## config.mk

```make
export PLATFORM = ihp-sg13g2
export DESIGN_NAME = im_loader
export DESIGN_NICKNAME = d
export VERILOG_FILES = /design/src/rtl/im_loader.sv
export SDC_FILE = /design/constraint.sdc
export NUM_CORES = 1
export LEC_CHECK = 0
export BUFFER_PORTS_ARGS = -buffer_cell sg13g2_buf_2
export CORE_MARGIN = 35
export CORE_UTILIZATION = 55
export CTS_CLUSTER_DIAMETER = 100
export DETAILED_ROUTE_END_ITERATION = 8
export PLACE_DENSITY_LB_ADDON = 0.25
export SYNTH_ARGS = -nofsm -noshare
export SYNTH_HDL_FRONTEND = slang
export SYNTH_SLANG_ARGS = --single-unit
```

## constraint.sdc

```tcl
create_clock -name clk -period 2.5 [get_ports clk]
set_input_delay 0.375 -clock clk [delete_from_list [all_inputs] [get_ports clk]]
set_output_delay 0.375 -clock clk [all_outputs]
set_load 0.02 [all_outputs]
```

## src/rtl/im_loader.sv

```systemverilog
// im_loader: streams 32-bit instruction words from a valid/ready host into a
// byte-wide, big-endian instruction memory. Each accepted word becomes four
// consecutive byte writes, MSB first, so a later fetch of IM[a..a+3] returns
// the original word.
module im_loader #(
    parameter int unsigned ADDR_W    = 8,
    parameter int unsigned DEPTH     = 256,  // must equal 2**ADDR_W
    parameter int unsigned BASE_ADDR = 0     // must be a multiple of 4
) (
    input  logic              clk,
    input  logic              reset,
    input  logic              start,
    input  logic              in_valid,
    output logic              in_ready,
    input  logic [31:0]       in_word,
    input  logic              in_last,
    output logic              mem_we,
    output logic [ADDR_W-1:0] mem_addr,
    output logic [7:0]        mem_wdata,
    output logic              busy,
    output logic              done,
    output logic              mem_full,
    output logic [ADDR_W-2:0] words_loaded
);

    localparam logic [ADDR_W-1:0] BaseAddr = ADDR_W'(BASE_ADDR);
    localparam logic [ADDR_W-1:0] LastAddr = ADDR_W'(DEPTH - 1);

    typedef enum logic [1:0] {
        StIdle,
        StAccept,
        StWrite,
        StDone
    } state_e;

    state_e              state_q, state_d;
    logic [ADDR_W-1:0]   ptr_q, ptr_d;
    logic [31:0]         shift_q, shift_d;
    logic                last_q, last_d;
    logic [1:0]          byte_idx_q, byte_idx_d;
    logic [ADDR_W-2:0]   words_q, words_d;
    logic                full_q, full_d;

    // State and datapath registers; async reset returns to idle at BASE_ADDR.
    always_ff @(posedge clk or posedge reset) begin
        if (reset) begin
            state_q    <= StIdle;
            ptr_q      <= BaseAddr;
            shift_q    <= '0;
            last_q     <= 1'b0;
            byte_idx_q <= 2'd0;
            words_q    <= '0;
            full_q     <= 1'b0;
        end else begin
            state_q    <= state_d;
            ptr_q      <= ptr_d;
            shift_q    <= shift_d;
            last_q     <= last_d;
            byte_idx_q <= byte_idx_d;
            words_q    <= words_d;
            full_q     <= full_d;
        end
    end

    // Next-state logic: accept a word, emit its four bytes, then decide whether
    // the session ends (last word or memory exhausted) or waits for another.
    always_comb begin
        state_d    = state_q;
        ptr_d      = ptr_q;
        shift_d    = shift_q;
        last_d     = last_q;
        byte_idx_d = byte_idx_q;
        words_d    = words_q;
        full_d     = full_q;

        case (state_q)
            StIdle, StDone: begin
                // in_ready is low here, so a coincident in_valid is not taken.
                if (start) begin
                    state_d = StAccept;
                    ptr_d   = BaseAddr;
                    words_d = '0;
                    full_d  = 1'b0;
                end
            end

            StAccept: begin
                if (in_valid) begin
                    shift_d    = in_word;
                    last_d     = in_last;
                    byte_idx_d = 2'd0;
                    state_d    = StWrite;
                end
            end

            StWrite: begin
                // Pointer wraps naturally at 2**ADDR_W.
                ptr_d      = ptr_q + 1'b1;
                shift_d    = {shift_q[23:0], 8'h00};
                byte_idx_d = byte_idx_q + 1'b1;
                if (byte_idx_q == 2'd3) begin
                    words_d = words_q + 1'b1;
                    if (last_q) begin
                        state_d = StDone;
                        full_d  = 1'b0;
                    end else if (ptr_q == LastAddr) begin
                        state_d = StDone;
                        full_d  = 1'b1;
                    end else begin
                        state_d = StAccept;
                    end
                end
            end

            default: begin
                state_d = StIdle;
            end
        endcase
    end

    // Outputs decoded only from registered state; no input reaches an output
    // combinationally.
    always_comb begin
        in_ready     = (state_q == StAccept);
        mem_we       = (state_q == StWrite);
        mem_addr     = mem_we ? ptr_q : '0;
        mem_wdata    = mem_we ? shift_q[31:24] : 8'h00;
        busy         = (state_q == StAccept) || (state_q == StWrite);
        done         = (state_q == StDone);
        mem_full     = full_q;
        words_loaded = words_q;
    end

endmodule

```

; ---- Yosys cells after proc, flatten, opt, wreduce, memory -nomap -nowiden
; Index checks and enable logic that the tools add are counted.
[word_totals]
ff_bits = 53
latchBits = 0
ram_bits = 0
romBits = 0
in_bits = 37
output_inout_bits = 28
word_cells = 52
memories = 0
[op_classes]
n_addsub = 3
n_mul = 0
div_mod_pow = 0
magnitude_cmp = 0
eq_ne = 9
n_shift = 0
n_mux = 22
bitwise = 0
reduce_logical = 11
[op_table]
columns = op, count
row1 = 32-bit one-hot mux with 2 select lines, 1
row2 = 32-bit two-way mux, 1
row3 = 8-bit two-way mux, 3
row4 = 8-bit one-hot mux with 2 select lines, 1
row5 = 7-bit two-way mux, 2
row6 = 7-bit one-hot mux with 2 select lines, 1
row7 = 2-bit two-way mux, 6
row8 = 8-bit by 1-bit adder with 8-bit output (second input constant), 1
row9 = 8-bit equality test (second input constant), 1
row10 = 7-bit by 1-bit adder with 7-bit output (second input constant), 1
row11 = 2-bit equality test (second input constant), 3
row12 = 2-bit one-hot mux with 3 select lines, 1
row13 = 2-bit AND reduction, 3
row14 = 3-bit AND reduction, 2
row15 = 1-bit two-way mux, 4
row16 = 2-bit != test (second input constant), 2
row17 = 2-bit one-hot mux with 2 select lines, 1
row18 = 4-bit AND reduction, 1
row19 = 2-bit nonzero test, 2
row20 = 3-bit by 1-bit != test with 1-bit output (second input constant), 1
row21 = 2-bit by 1-bit adder with 2-bit output (second input constant), 1
row22 = 2-bit by 1-bit equality test with 1-bit output (second input constant), 1
row23 = 2-bit zero test, 1
row24 = 2-bit by 1-bit != test with 1-bit output (second input constant), 1
row25 = 3 further kinds, 3

; ---- Depth between registers and ports, before layout
; Gate-level depths: netlist of the first run.
[logic_depth]
word_depth = 5
ltp_mapped = 8
ltp_nobuf = 5

; ---- Worst setup path after synthesis of the first run
; No wires, ideal clock.
[synth_timing]
path_kind = flip-flop to output port
from = reg state_q[0]
to = out mem_addr[1]
arrival_time_ps = 842
t_required_ps = 2125
setup_slack_ps = 1283
path_stages_with_launch = 8
n_path_buf = 4
cell_sequence = dfrbpq_1 -> buf_8 -> nand2b_1 -> buf_4 -> inv_4 -> buf_2 -> buf_2 -> and2_1
[synth_via]
elab_chain_len = 2
[synth_lines]
columns = element, line_no
row1 = start: declaration, 36  ; state_e state_q, state_d;
row2 = start signal: assignment, 47  ; state_q <= StIdle;
row3 = start signal: assignment, 55  ; state_q <= state_d;
row4 = 2-bit equality test, 125  ; mem_we = (state_q == StWrite);
row5 = net mem_we, 17  ; output logic mem_we,
row6 = 8-bit two-way mux, 126  ; mem_addr = mem_we ? ptr_q : '0;
row7 = end: declaration, 18  ; output logic [ADDR_W-1:0] mem_addr,
; The timed path passes the listed nets, and every way through them passes these cells.

; ---- Final worst setup path of the first run
[layout_timing]
from = reg state_q[1]
to = out mem_addr[7]
[layout_via]
elab_chain_len = 2
[layout_lines]
columns = element, line_no
row1 = 2-bit equality test, 125
row2 = 8-bit two-way mux, 126
; No other way between the ends.

==> key figures, run 1 <==
Status
  • Outcome: finished clean

Floorplanning
  • Core ar.: 8578 um2
  • I/O pins: 65
  • N_taps: 0
  • Die H: 164.8 um
  • Die width: 164.8 um
  • Starting Density: 57.64%
  • # rows: 24
  • DIE AREA: 27160 um2

STA
  • Final WS setup: 939.3 ps
  • Worst-margin pin slew: 269.2 ps
  • Max Slew Vio Count: 0
  • Minimum clock period: 1561 ps
  • Final setup fails: 0
  • Fin Clk Skew: 2.940 ps
  • RSZ-0062 raised after global routing: no
  • Rel. slew slack: 89.26%
  • Hold slack: 290.1 ps
  • Hold Vio Cnt, Final: 0
  • Max Fclk: 640.8 MHz
  • Pins over their fanout limit: 0
  • Final period util: 62.43%
  • Setup_tns: 0 ps

Setup path
  • Setup crit end kind: primary output
  • Req. time, crit path: 2120 ps
  • Max FO, Critical Path: 8
  • CP Launch Type: flip-flop
  • Worst-path cell chain: nand2b_1, inv_4, buf_1, buf_1, and2_1, buf_2
  • CP dominant cell by count: buf_1
  • CP arrival: 1190 ps
  • Reg2Reg Setup Slack: 1190 ps
  • Setup CP Type: flip-flop to primary output
  • Crit-path slowest cell: dfrbpq_1
  • Crit-path max cell delay: 210 ps

Place
  • Pre-CTS setup slack: 1160 ps
  • Placed Cells: 325
  • Final GP Congestion: 0.5073
  • Hpwl dp: 7.532 mm
  • I/O Buffers: 64
  • Placed Area: 5494 um2

Yosys
  • Largest cells by area after synthesis: dfrbpq_1 53%, mux2_1 19%, o21ai_1 4.6%
  • Share of the synthesized area in the top cell type: 52.51%
  • FF+latch count, synth: 53
  • Largest area contributor in the netlist: dfrbpq_1
  • Synthesized area per cell: 19.54 um2
  • Register area share after synthesis: 52.51%
  • Netlist Area Pre-Place: 4944 um2
  • Syn nets: 290
  • Commonest register cell after synthesis: dfrbpq_1
  • Yosys Warn Count: 1
  • Synth Instances: 253
  • Synth unique cells: 28

GRT
  • Vias in the first global route: 2001
  • Total grt overflow: 0
  • Largest net degree at the start of global routing: 9
  • Initial antenna violation count: 0
  • GRT Util Overall: 4.683%
  • Global-route wire length before repair: 13.64 mm

Power and ir drop
  • Leakage: 215.1 nW
  • Peak VDD IR: 0.003622 V
  • Pwr/cell area: 503.8 nW/um2
  • Pwr Total: 2.842 mW

Layout
  • Final std cells w/o fill: 337
  • Synthesis-to-layout area growth: 14.09%
  • Final nets: 373
  • Layout cell share with drive strength beyond 1: 22.55%
  • N_diodes: 0
  • Fin util: 65.76%
  • Commonest non-fill, non-tap cell in the layout: buf_2
  • Commonest non-fill, non-tap cells in the layout: 64 x buf_2, 53 x dfrbpq_1, 51 x mux2_1
  • Sequential Area: 2596 um2
  • Fillers: 442
  • Fin area: 5641 um2
  • Area of the multi-input gates: 2061 um2

Clock tree
  • CTS max path bufs: 2
  • Setup bufs post-CTS: 0
  • Hold Buf Count CTS: 0
  • Root Buffer: buf_4
  • PostCTS Resize Cnt: 0
  • CTS tree: done
  • CTS HTree Levels: 3
  • Clk Latency, worst-skew pair: 230 ps
  • Clock sink total: 53
  • CTS Buf Count: 9
  • Clk slew on worst S/H paths: 50 ps

Min path
  • Worst Hold Class: flip-flop to flip-flop

Route
  • First-pass iteration count of the detailed router: 4
  • Routed length on Metal4: 142 um
  • Metal2 wire length: 5.008 mm
  • Metal3 wire length: 4.183 mm
  • Routed wire length: 9.333 mm
  • DR iter-0 viols: 126
  • Wire per inst: 27.69 um
  • Antenna-violating nets left: 0
  • Via count: 1979
  • Vias/cell: 5.872
  • Post-route DRC: 0

Flow run
  • Max cap viols: 0
registers in the layout, indices dropped and copies added, names as in the netlist:
signal / flops
byte_idx_q: 2
last_q: 1
mem_full: 1
ptr_q: 8
shift_q: 32
state_q: 2
words_loaded: 7
cell families after synthesis:
group	count (synthesis)	share of synthesized area, %
buffers and inverters	30	5.798
xor gates and xnor gates	3	0.8807
AOI/OAI and AO/OA	41	7.816
muxes	51	18.72
DFF	53	52.51
and+or+nand+nor	75	14.28
layout make-up:
class                      count  area share [%]
inverter                      14           1.447
multi-input combinational    170           36.54
clock inverter                 3          0.2895
timing repair buffer          88           13.38
sequential                    53           46.03
clock buffer                   9           2.316
worst paths after layout:
kind	endpoint	depth (start not counted)	startpoint
setup / recovery	mem_addr[7]	6	state_q[1]$_DFFE_PP0P_
setup reg to reg	words_loaded[4]$_DFFE_PP0P_	6	state_q[1]$_DFFE_PP0P_
max in group asynchronous	ptr_q[6]$_DFFE_PP0P_	4	reset
min in group asynchronous	shift_q[3]$_DFFE_PP0P_	2	reset
hold / removal	shift_q[4]$_DFFE_PP0P_	2	shift_q[4]$_DFFE_PP0P_
hold reg to reg	shift_q[4]$_DFFE_PP0P_	2	shift_q[4]$_DFFE_PP0P_
routing by layer:
metal	global-route usage (%)	vias up	part of all wire (%)
Metal1	-	1089	-
Metal5	0	-	0
Metal2	11.90	859	54
Metal3	7.323	31	45
Metal4	0	0	1.5
critical path: cells and delay by family, from the launching register on:
family | cells | cell delay, ps
buffers and inverters | 4 | 470
and+or+nand+nor | 2 | 260
DFF | 1 | 210
cells in the mapped netlist, types with 2 or more instances:
master     n
a21o_1     2
a21oi_1   12
and2_1    21
and4_1     3
buf_1      3
buf_2      6
buf_4      4
buf_8      3
dfrbpq_1  53
inv_1     13
mux2_1    51
nand2_1    4
nand3_1   16
nand4_1    4
nor2_1    12
nor2b_1    2
o21ai_1   25
or2_1      3
or3_1      6
xor2_1     2
report_power, final:
| part | internal, mW | switching [mW] | total [mW] |
|---|---|---|---|
| Sequential | 1.57 | 0.116 | 1.69 |
| Clock | 0.136 | 0.176 | 0.312 |
| Combinational | 0.460 | 0.384 | 0.844 |
Note: power is estimated with default switching activity, not from simulation.
==> run 2: changes to the inputs <==
ABC_AREA = 1   (was unset)
CORE_UTILIZATION = 49   (was 55)
clock period = 1.4 ns   (was 2.5 ns; I/O delays follow)
==> key figures, run 2 <==
Yosys
  • FF+latch count, synth: 53 (unchanged)
  • Compound-Gate Fraction of Synth Area: 14.26% (+6.4 points)
  • Yosys Warn Count: 1 (unchanged)
  • Simple-gate share of the synthesized area: 20.50% (+6.2 points)
  • Netlist Area Pre-Place: 4683 um2 (-5.3%)
  • Largest cells by area after synthesis: dfrbpq_1 55%, a221oi_1 7.1%, inv_1 6.5%
  • Share of the synthesized area in the top cell type: 55.44% (+2.9 points)
  • Commonest register cell after synthesis: dfrbpq_1
  • Post-synth top cells: 56 x inv_1, 53 x dfrbpq_1, 31 x nand2_1
  • Synthesized area per cell: 15.66 um2 (-20%)
  • Largest area contributor in the netlist: dfrbpq_1
  • Synth unique cells: 22 (-21%)
  • Post-synthesis xor/xnor area fraction: 0% (-0.88 points)
  • Top-count cell post-synth: inv_1
  • Synth Instances: 299 (+18%)
  • Register area share after synthesis: 55.44% (+2.9 points)
  • Mux cell area share after synthesis: 0% (-19 points)
  • Syn nets: 336 (+16%)
  • Main combinational cell family by area after synthesis: simple AND/OR/NAND/NOR gates

Min path
  • Min-Delay Endpoint: shift_q[5]$_DFFE_PP0P_
  • Worst Hold Class: input port to flip-flop
  • Number of cells on the worst hold path: 3 (+1)
  • HP Start: in_word[5]

STA
  • Max Fclk: 804.7 MHz
  • Minimum clock period: 1243 ps
  • Rel. slew slack: 90.47% (+1.2 points)
  • Worst-margin pin slew: 238.9 ps (-30.27 ps)
  • Final period util: 88.77%
  • Setup_tns: 0 ps (unchanged)
  • Final setup fails: 0 (unchanged)
  • Hold slack: 141.8 ps (-148.3 ps)
  • Pins over their fanout limit: 0 (unchanged)
  • Hold Vio Cnt, Final: 0 (unchanged)
  • RSZ-0062 raised after global routing: no
  • Fin Clk Skew: 2.858 ps (-0.08105 ps)
  • Max Slew Vio Count: 0 (unchanged)

Power and ir drop
  • Pwr Total: 4.897 mW (+72%)
  • Logic pwr share: 28.8% (-0.9 points)
  • Leakage: 253.7 nW (+18%)
  • Peak VDD IR: 0.01217 V (+240%)
  • Net switching power: 1.335 mW (+98%)
  • Sw Ratio: 27.27% (+3.5 points)
  • Clock network power share: 11.3% (+0.3 points)
  • Cell-internal power: 3.561 mW (+64%)
  • Pwr/cell area: 886.9 nW/um2 (+76%)
  • Register share of total power: 60.0% (+0.7 points)

GRT
  • Total grt overflow: 0 (unchanged)
  • Largest net degree at the start of global routing: 9 (unchanged)
  • GRT Util Overall: 4.629% (-0.054 points)
  • Metal3 Usage GRT: 7.954% (+0.63 points)
  • Metal2 Usage GRT: 10.83% (-1.1 points)
  • GRT busiest layer: Metal2
  • Global-route wire length before repair: 14.75 mm (+8.1%)
  • Global-route track usage on Metal4: 0% (unchanged)
  • Initial antenna violation count: 0 (unchanged)
  • Vias in the first global route: 2235 (+12%)

Setup path
  • Worst reg2reg path depth: 7 (+1)
  • Crit-path slowest cell: dfrbpq_1
  • Crit-path max cell delay: 230 ps (+20 ps)
  • CP dominant cell by count: buf_2
  • Setup CP Type: flip-flop to primary output
  • Reg2reg start: state_q[0]$_DFFE_PP0P_
  • Req. time, crit path: 1190 ps (-930 ps)
  • Setup crit end kind: primary output
  • R2r endpoint: shift_q[24]$_DFFE_PP0P_
  • Worst-path cell chain: inv_2, nand2_2, buf_2, buf_2, nor2_1, buf_2
  • CP Launch Type: flip-flop
  • Reg2Reg Setup Slack: 190 ps (-1000 ps)
  • CP arrival: 1030 ps (-160 ps)
  • Max FO, Critical Path: 8 (unchanged)

Route
  • First-pass iteration count of the detailed router: 4 (unchanged)
  • DR iter-0 viols: 85 (-33%)
  • Via count: 2221 (+12%)
  • Routed wire length: 9.681 mm (+3.7%)
  • Wire per inst: 24.70 um (-11%)
  • Post-route DRC: 0 (unchanged)
  • Antenna-violating nets left: 0 (unchanged)
  • Vias/cell: 5.666 (-3.5%)

Floorplanning
  • Die width: 167.8 um (+1.8%)
  • Core ar.: 9208 um2 (+7.3%)
  • N_taps: 0 (unchanged)
  • # rows: 25 (+4.2%)
  • Die H: 167.8 um (+1.8%)
  • Starting Density: 50.86% (-6.8 points)
  • I/O pins: 65 (unchanged)
  • DIE AREA: 28140 um2 (+3.6%)

Layout
  • Largest reg by FF count: shift_q
  • N_diodes: 0 (unchanged)
  • Final std cells w/o fill: 392 (+16%)
  • Max reg flops: 32 (unchanged)
  • Final nets: 428 (+15%)
  • Commonest non-fill, non-tap cells in the layout: 70 x buf_2, 59 x inv_1, 53 x dfrbpq_1
  • Layout cell share with drive strength beyond 1: 23.72% (+1.2 points)
  • Commonest non-fill, non-tap cell in the layout: buf_2
  • Fin util: 59.96% (-5.8 points)
  • Synthesis-to-layout area growth: 17.90%

Clock tree
  • CTS Buf Count: 9 (unchanged)
  • CTS tree: done
  • CTS max path bufs: 2 (unchanged)
  • CTS HTree Levels: 3 (unchanged)
  • Root Buffer: buf_4
  • Clock sink total: 53 (unchanged)
  • Clk slew on worst S/H paths: 50 ps (about the same)
  • Clk Latency, worst-skew pair: 230 ps (about the same)

Place
  • Hpwl dp: 8.055 mm (+6.9%)
  • I/O Buffers: 64 (unchanged)
  • Placed Cells: 380 (+17%)
  • Final GP Congestion: 0.5040 (-0.65%)

Flow run
  • Max cap viols: 0 (unchanged)

Status
  • Outcome: finished clean
[run 2: timing repair]
action	in CTS	in global routing
hold buffers	0	0
setup buffers	0	0
setup endpoints to repair	0	8
resized for setup	0	2
[run 2: cell type report]
| type | count | area, um2 |
|---|---|---|
| Sequential cell | 53 | 2596 |
| Multi-Input combinational cell | 173 | 1628 |
| Clock buffer | 9 | 130.6 |
| Clock inverter | 3 | 16.33 |
| Timing Repair Buffer | 96 | 831.0 |
| Fill cell | 524 | 3687 |
| Inverter | 58 | 319.3 |
[run 2: worst max-delay path by stage]
stage / slack (ps) / from / cells after the start / end
6_report: 160 / state_q[0]$_DFFE_PP0P_ / 6 / mem_wdata[2]
5_1_grt: 40 / state_q[0]$_DFFE_PP0P_ / 6 / mem_wdata[6]
4_1_cts: 40 / state_q[0]$_DFFE_PP0P_ / 6 / mem_wdata[2]
3_5_place_dp: 200 / state_q[0]$_DFFE_PP0P_ / 7 / shift_q[9]$_DFFE_PP0P_
3_3_place_gp: 240 / state_q[0]$_DFFE_PP0P_ / 7 / shift_q[10]$_DFFE_PP0P_
2_1_floorplan: 50 / reset / 1 / byte_idx_q[0]$_DFFE_PP0P_
[run 2: cell families after synthesis]
kind of cell,after synthesis
simple gates,114
buf+inv,73
compound gates,59
flops,53
[run 2: metrics by stage]
| step | cell area [um2] | setup slack [ps] |
|---|---|---|
| after floorplan | 4683 | 54.16 |
| after global placement | 5371 | 237.2 |
| after detailed placement | 5371 | 203.9 |
| after CTS | 5518 | 36.71 |
| after global routing | 5521 | 44.91 |
| final | 5521 | 157.3 |
[run 2: power groups by stage]
| stage | registers, mW | logic (mW) | clock network (mW) |
|---|---|---|---|
| floorplan | 2.96 | 0.974 | 0 |
| global placement | 2.96 | 1.38 | 0 |
| detailed placement | 2.96 | 1.42 | 0 |
| CTS | 2.94 | 1.43 | 0.565 |
| global route | 2.96 | 1.59 | 0.616 |
| finish | 2.94 | 1.41 | 0.551 |
[run 2: metal layers]
| layer | wire, um | vias up |
|---|---|---|
| Metal5 | 0 | - |
| Metal4 | 269 | 0 |
| Metal3 | 4650 | 44 |
| Metal2 | 4761 | 955 |
| Metal1 | - | 1222 |
[run 2: critical path, delay by kind of cell (launching register included)]
| kind | cells | cell delay (ps) |
|---|---|---|
| AND/OR/NAND/NOR | 2 | 150 |
| flip-flops | 1 | 230 |
| buffers and inverters | 4 | 430 |
==> run 3: changes to the inputs <==
ABC_AREA = unset   (was 1)
==> key figures, run 3 (same netlist as run 1, synthesis figures left out) <==
Place
  • Placed Cells: 331 (-13%)
  • Placed Area: 5565 um2 (+3.6%)
  • I/O Buffers: 64 (unchanged)
  • Hpwl dp: 7.816 mm (-3.0%)
  • Final GP Congestion: 0.5156 (+2.3%)

GRT
  • GRT Util Overall: 4.545% (-0.084 points)
  • Total grt overflow: 0 (unchanged)
  • Vias in the first global route: 2128 (-4.8%)
  • Global-route wire length before repair: 14.52 mm (-1.5%)
  • Largest net degree at the start of global routing: 9 (unchanged)
  • Initial antenna violation count: 0 (unchanged)

Setup path
  • Max FO, Critical Path: 8 (unchanged)
  • Req. time, crit path: 1190 ps (about the same)
  • Crit-path max cell delay: 260 ps (+30 ps)
  • CP arrival: 1050 ps (+20 ps)
  • Setup crit end kind: primary output
  • Crit-path slowest cell: dfrbpq_1
  • CP Launch Type: flip-flop
  • Worst-path cell chain: nand2b_2, inv_4, buf_1, and2_1, buf_2
  • Setup CP Type: flip-flop to primary output

Layout
  • Max reg flops: 32 (unchanged)
  • Fin area: 5717 um2 (+3.5%)
  • Final std cells w/o fill: 343 (-13%)
  • Final nets: 379 (-11%)
  • Largest reg by FF count: shift_q
  • Layout cell share with drive strength beyond 1: 25.07% (+1.3 points)
  • Commonest non-fill, non-tap cell in the layout: buf_2
  • Synthesis-to-layout area growth: 15.63%
  • Commonest non-fill, non-tap cells in the layout: 71 x buf_2, 53 x dfrbpq_1, 51 x mux2_1
  • N_diodes: 0 (unchanged)

STA
  • RSZ-0062 raised after global routing: no
  • Fin Clk Skew: 4.375 ps (+1.516 ps)
  • Max Slew Vio Count: 0 (unchanged)
  • Worst-margin pin slew: 307.3 ps (+68.31 ps)
  • Minimum clock period: 1264 ps (+20.91 ps)
  • Max Fclk: 791.4 MHz (-1.7%)
  • Rel. slew slack: 87.75% (-2.7 points)
  • Hold Vio Cnt, Final: 0 (unchanged)
  • Setup_tns: 0 ps (unchanged)
  • Final period util: 90.26% (+1.5 points)
  • Pins over their fanout limit: 0 (unchanged)
  • Final setup fails: 0 (unchanged)

Route
  • Vias/cell: 5.854 (+3.3%)
  • Antenna-violating nets left: 0 (unchanged)
  • Top Metal Used: Metal4
  • Metal3 wire length: 4.392 mm (-5.5%)
  • Wire per inst: 28.02 um (+13%)
  • Via count: 2008 (-9.6%)
  • Post-route DRC: 0 (unchanged)
  • Routed wire length: 9.611 mm (-0.72%)
  • Routed length on Metal4: 103 um (-62%)
  • First-pass iteration count of the detailed router: 4 (unchanged)
  • Metal2 wire length: 5.115 mm (+7.4%)
  • DR iter-0 viols: 74 (-13%)

Clock tree
  • Clk Latency, worst-skew pair: 240 ps (about the same)
  • Clk slew on worst S/H paths: 50 ps (about the same)
  • CTS max path bufs: 2 (unchanged)
  • CTS tree: done
  • Root Buffer: buf_4
  • Clock sink total: 53 (unchanged)
  • CTS HTree Levels: 3 (unchanged)
  • Setup bufs post-CTS: 0 (unchanged)
  • CTS Buf Count: 9 (unchanged)

Flow run
  • Max cap viols: 0 (unchanged)

Min path
  • Worst Hold Class: input port to flip-flop

Floorplanning
  • Die H: 170.5 um (+1.6%)
  • Core ar.: 9480 um2 (+3.0%)
  • N_taps: 0 (unchanged)
  • Starting Density: 52.15% (+1.3 points)
  • # rows: 25 (unchanged)
  • Die width: 170.5 um (+1.6%)
  • I/O pins: 65 (unchanged)
  • DIE AREA: 29050 um2 (+3.2%)

Power and ir drop
  • Pwr/cell area: 895.6 nW/um2 (+0.98%)
  • Peak VDD IR: 0.007027 V (-42%)
  • Leakage: 267.8 nW (+5.6%)

Status
  • Outcome: finished clean
[run 3: changes by cell type in the layout (fill, tap and decap cells not counted), sizes merged, moves of 3 or more]
cell    delta
nand2     -32
or2        +3
nor2      -14
nor2b      -4
o21ai      +5
and2      +21
or3        +6
a221oi    -22
inv       -44
nor3      -24
and4       +3
mux2      +51
a21oi      -3
[run 3: per-stage QoR]
step	setup WS, ps	hold WS (ps)	util [%]	power, mW
finish	136.4	144.3	60.31	5.121
global route	4.826	134.6	60.31	5.380
CTS	44.60	135.1	60.25	5.162
detailed placement	241.8	280.4	58.70	4.605
global placement	280.6	276.8	58.70	4.557
floorplan	54.16	266.4	-	4.267
[run 3: final cells by class]
class	instances	area, um2
flip-flops and latches	53	2596
clock buffers	9	130.6
multi-input cells	170	2067
repair buffers	94	825.6
inverters	14	81.65
fillers	497	3763
clock inverters	3	16.33
[run 3: worst paths after layout]
check,slack (ps),start,cells after the start,to
setup / recovery,140,state_q[1]$_DFFE_PP0P_,5,mem_wdata[7]
hold / removal,140,in_word[3],3,shift_q[3]$_DFFE_PP0P_
setup reg to reg,240,state_q[0]$_DFFE_PP0P_,5,shift_q[8]$_DFFE_PP0P_
hold reg to reg,290,shift_q[0]$_DFFE_PP0P_,2,shift_q[0]$_DFFE_PP0P_
max in group asynchronous,750,reset,4,shift_q[25]$_DFFE_PP0P_
min in group asynchronous,320,reset,2,last_q$_DFFE_PP0P_
[run 3: metal layers]
metal / track usage (%) / vias up
Metal5: 0 / -
Metal1: - / 1102
Metal2: 11.30 / 889
Metal3: 7.297 / 17
Metal4: 0 / 0
[run 3: repair_timing]
| action | CTS | global route |
|---|---|---|
| endpoints found under the hold margin | 0 | 0 |
| hold buffers | 0 | 0 |
| resized for setup | 0 | 1 |
| setup endpoints to repair | 0 | 14 |
[run 3: worst max-delay path: cells and delay by family, from the launching register on]
kind | cells | cell delay, ps
buffers and inverters | 3 | 310
DFF | 1 | 260
and+or+nand+nor | 2 | 230
[run 3: power breakdown]
group          switching, mW  internal (mW)
Sequential             0.218           2.80
Clock                  0.316          0.243
Combinational          0.688          0.850
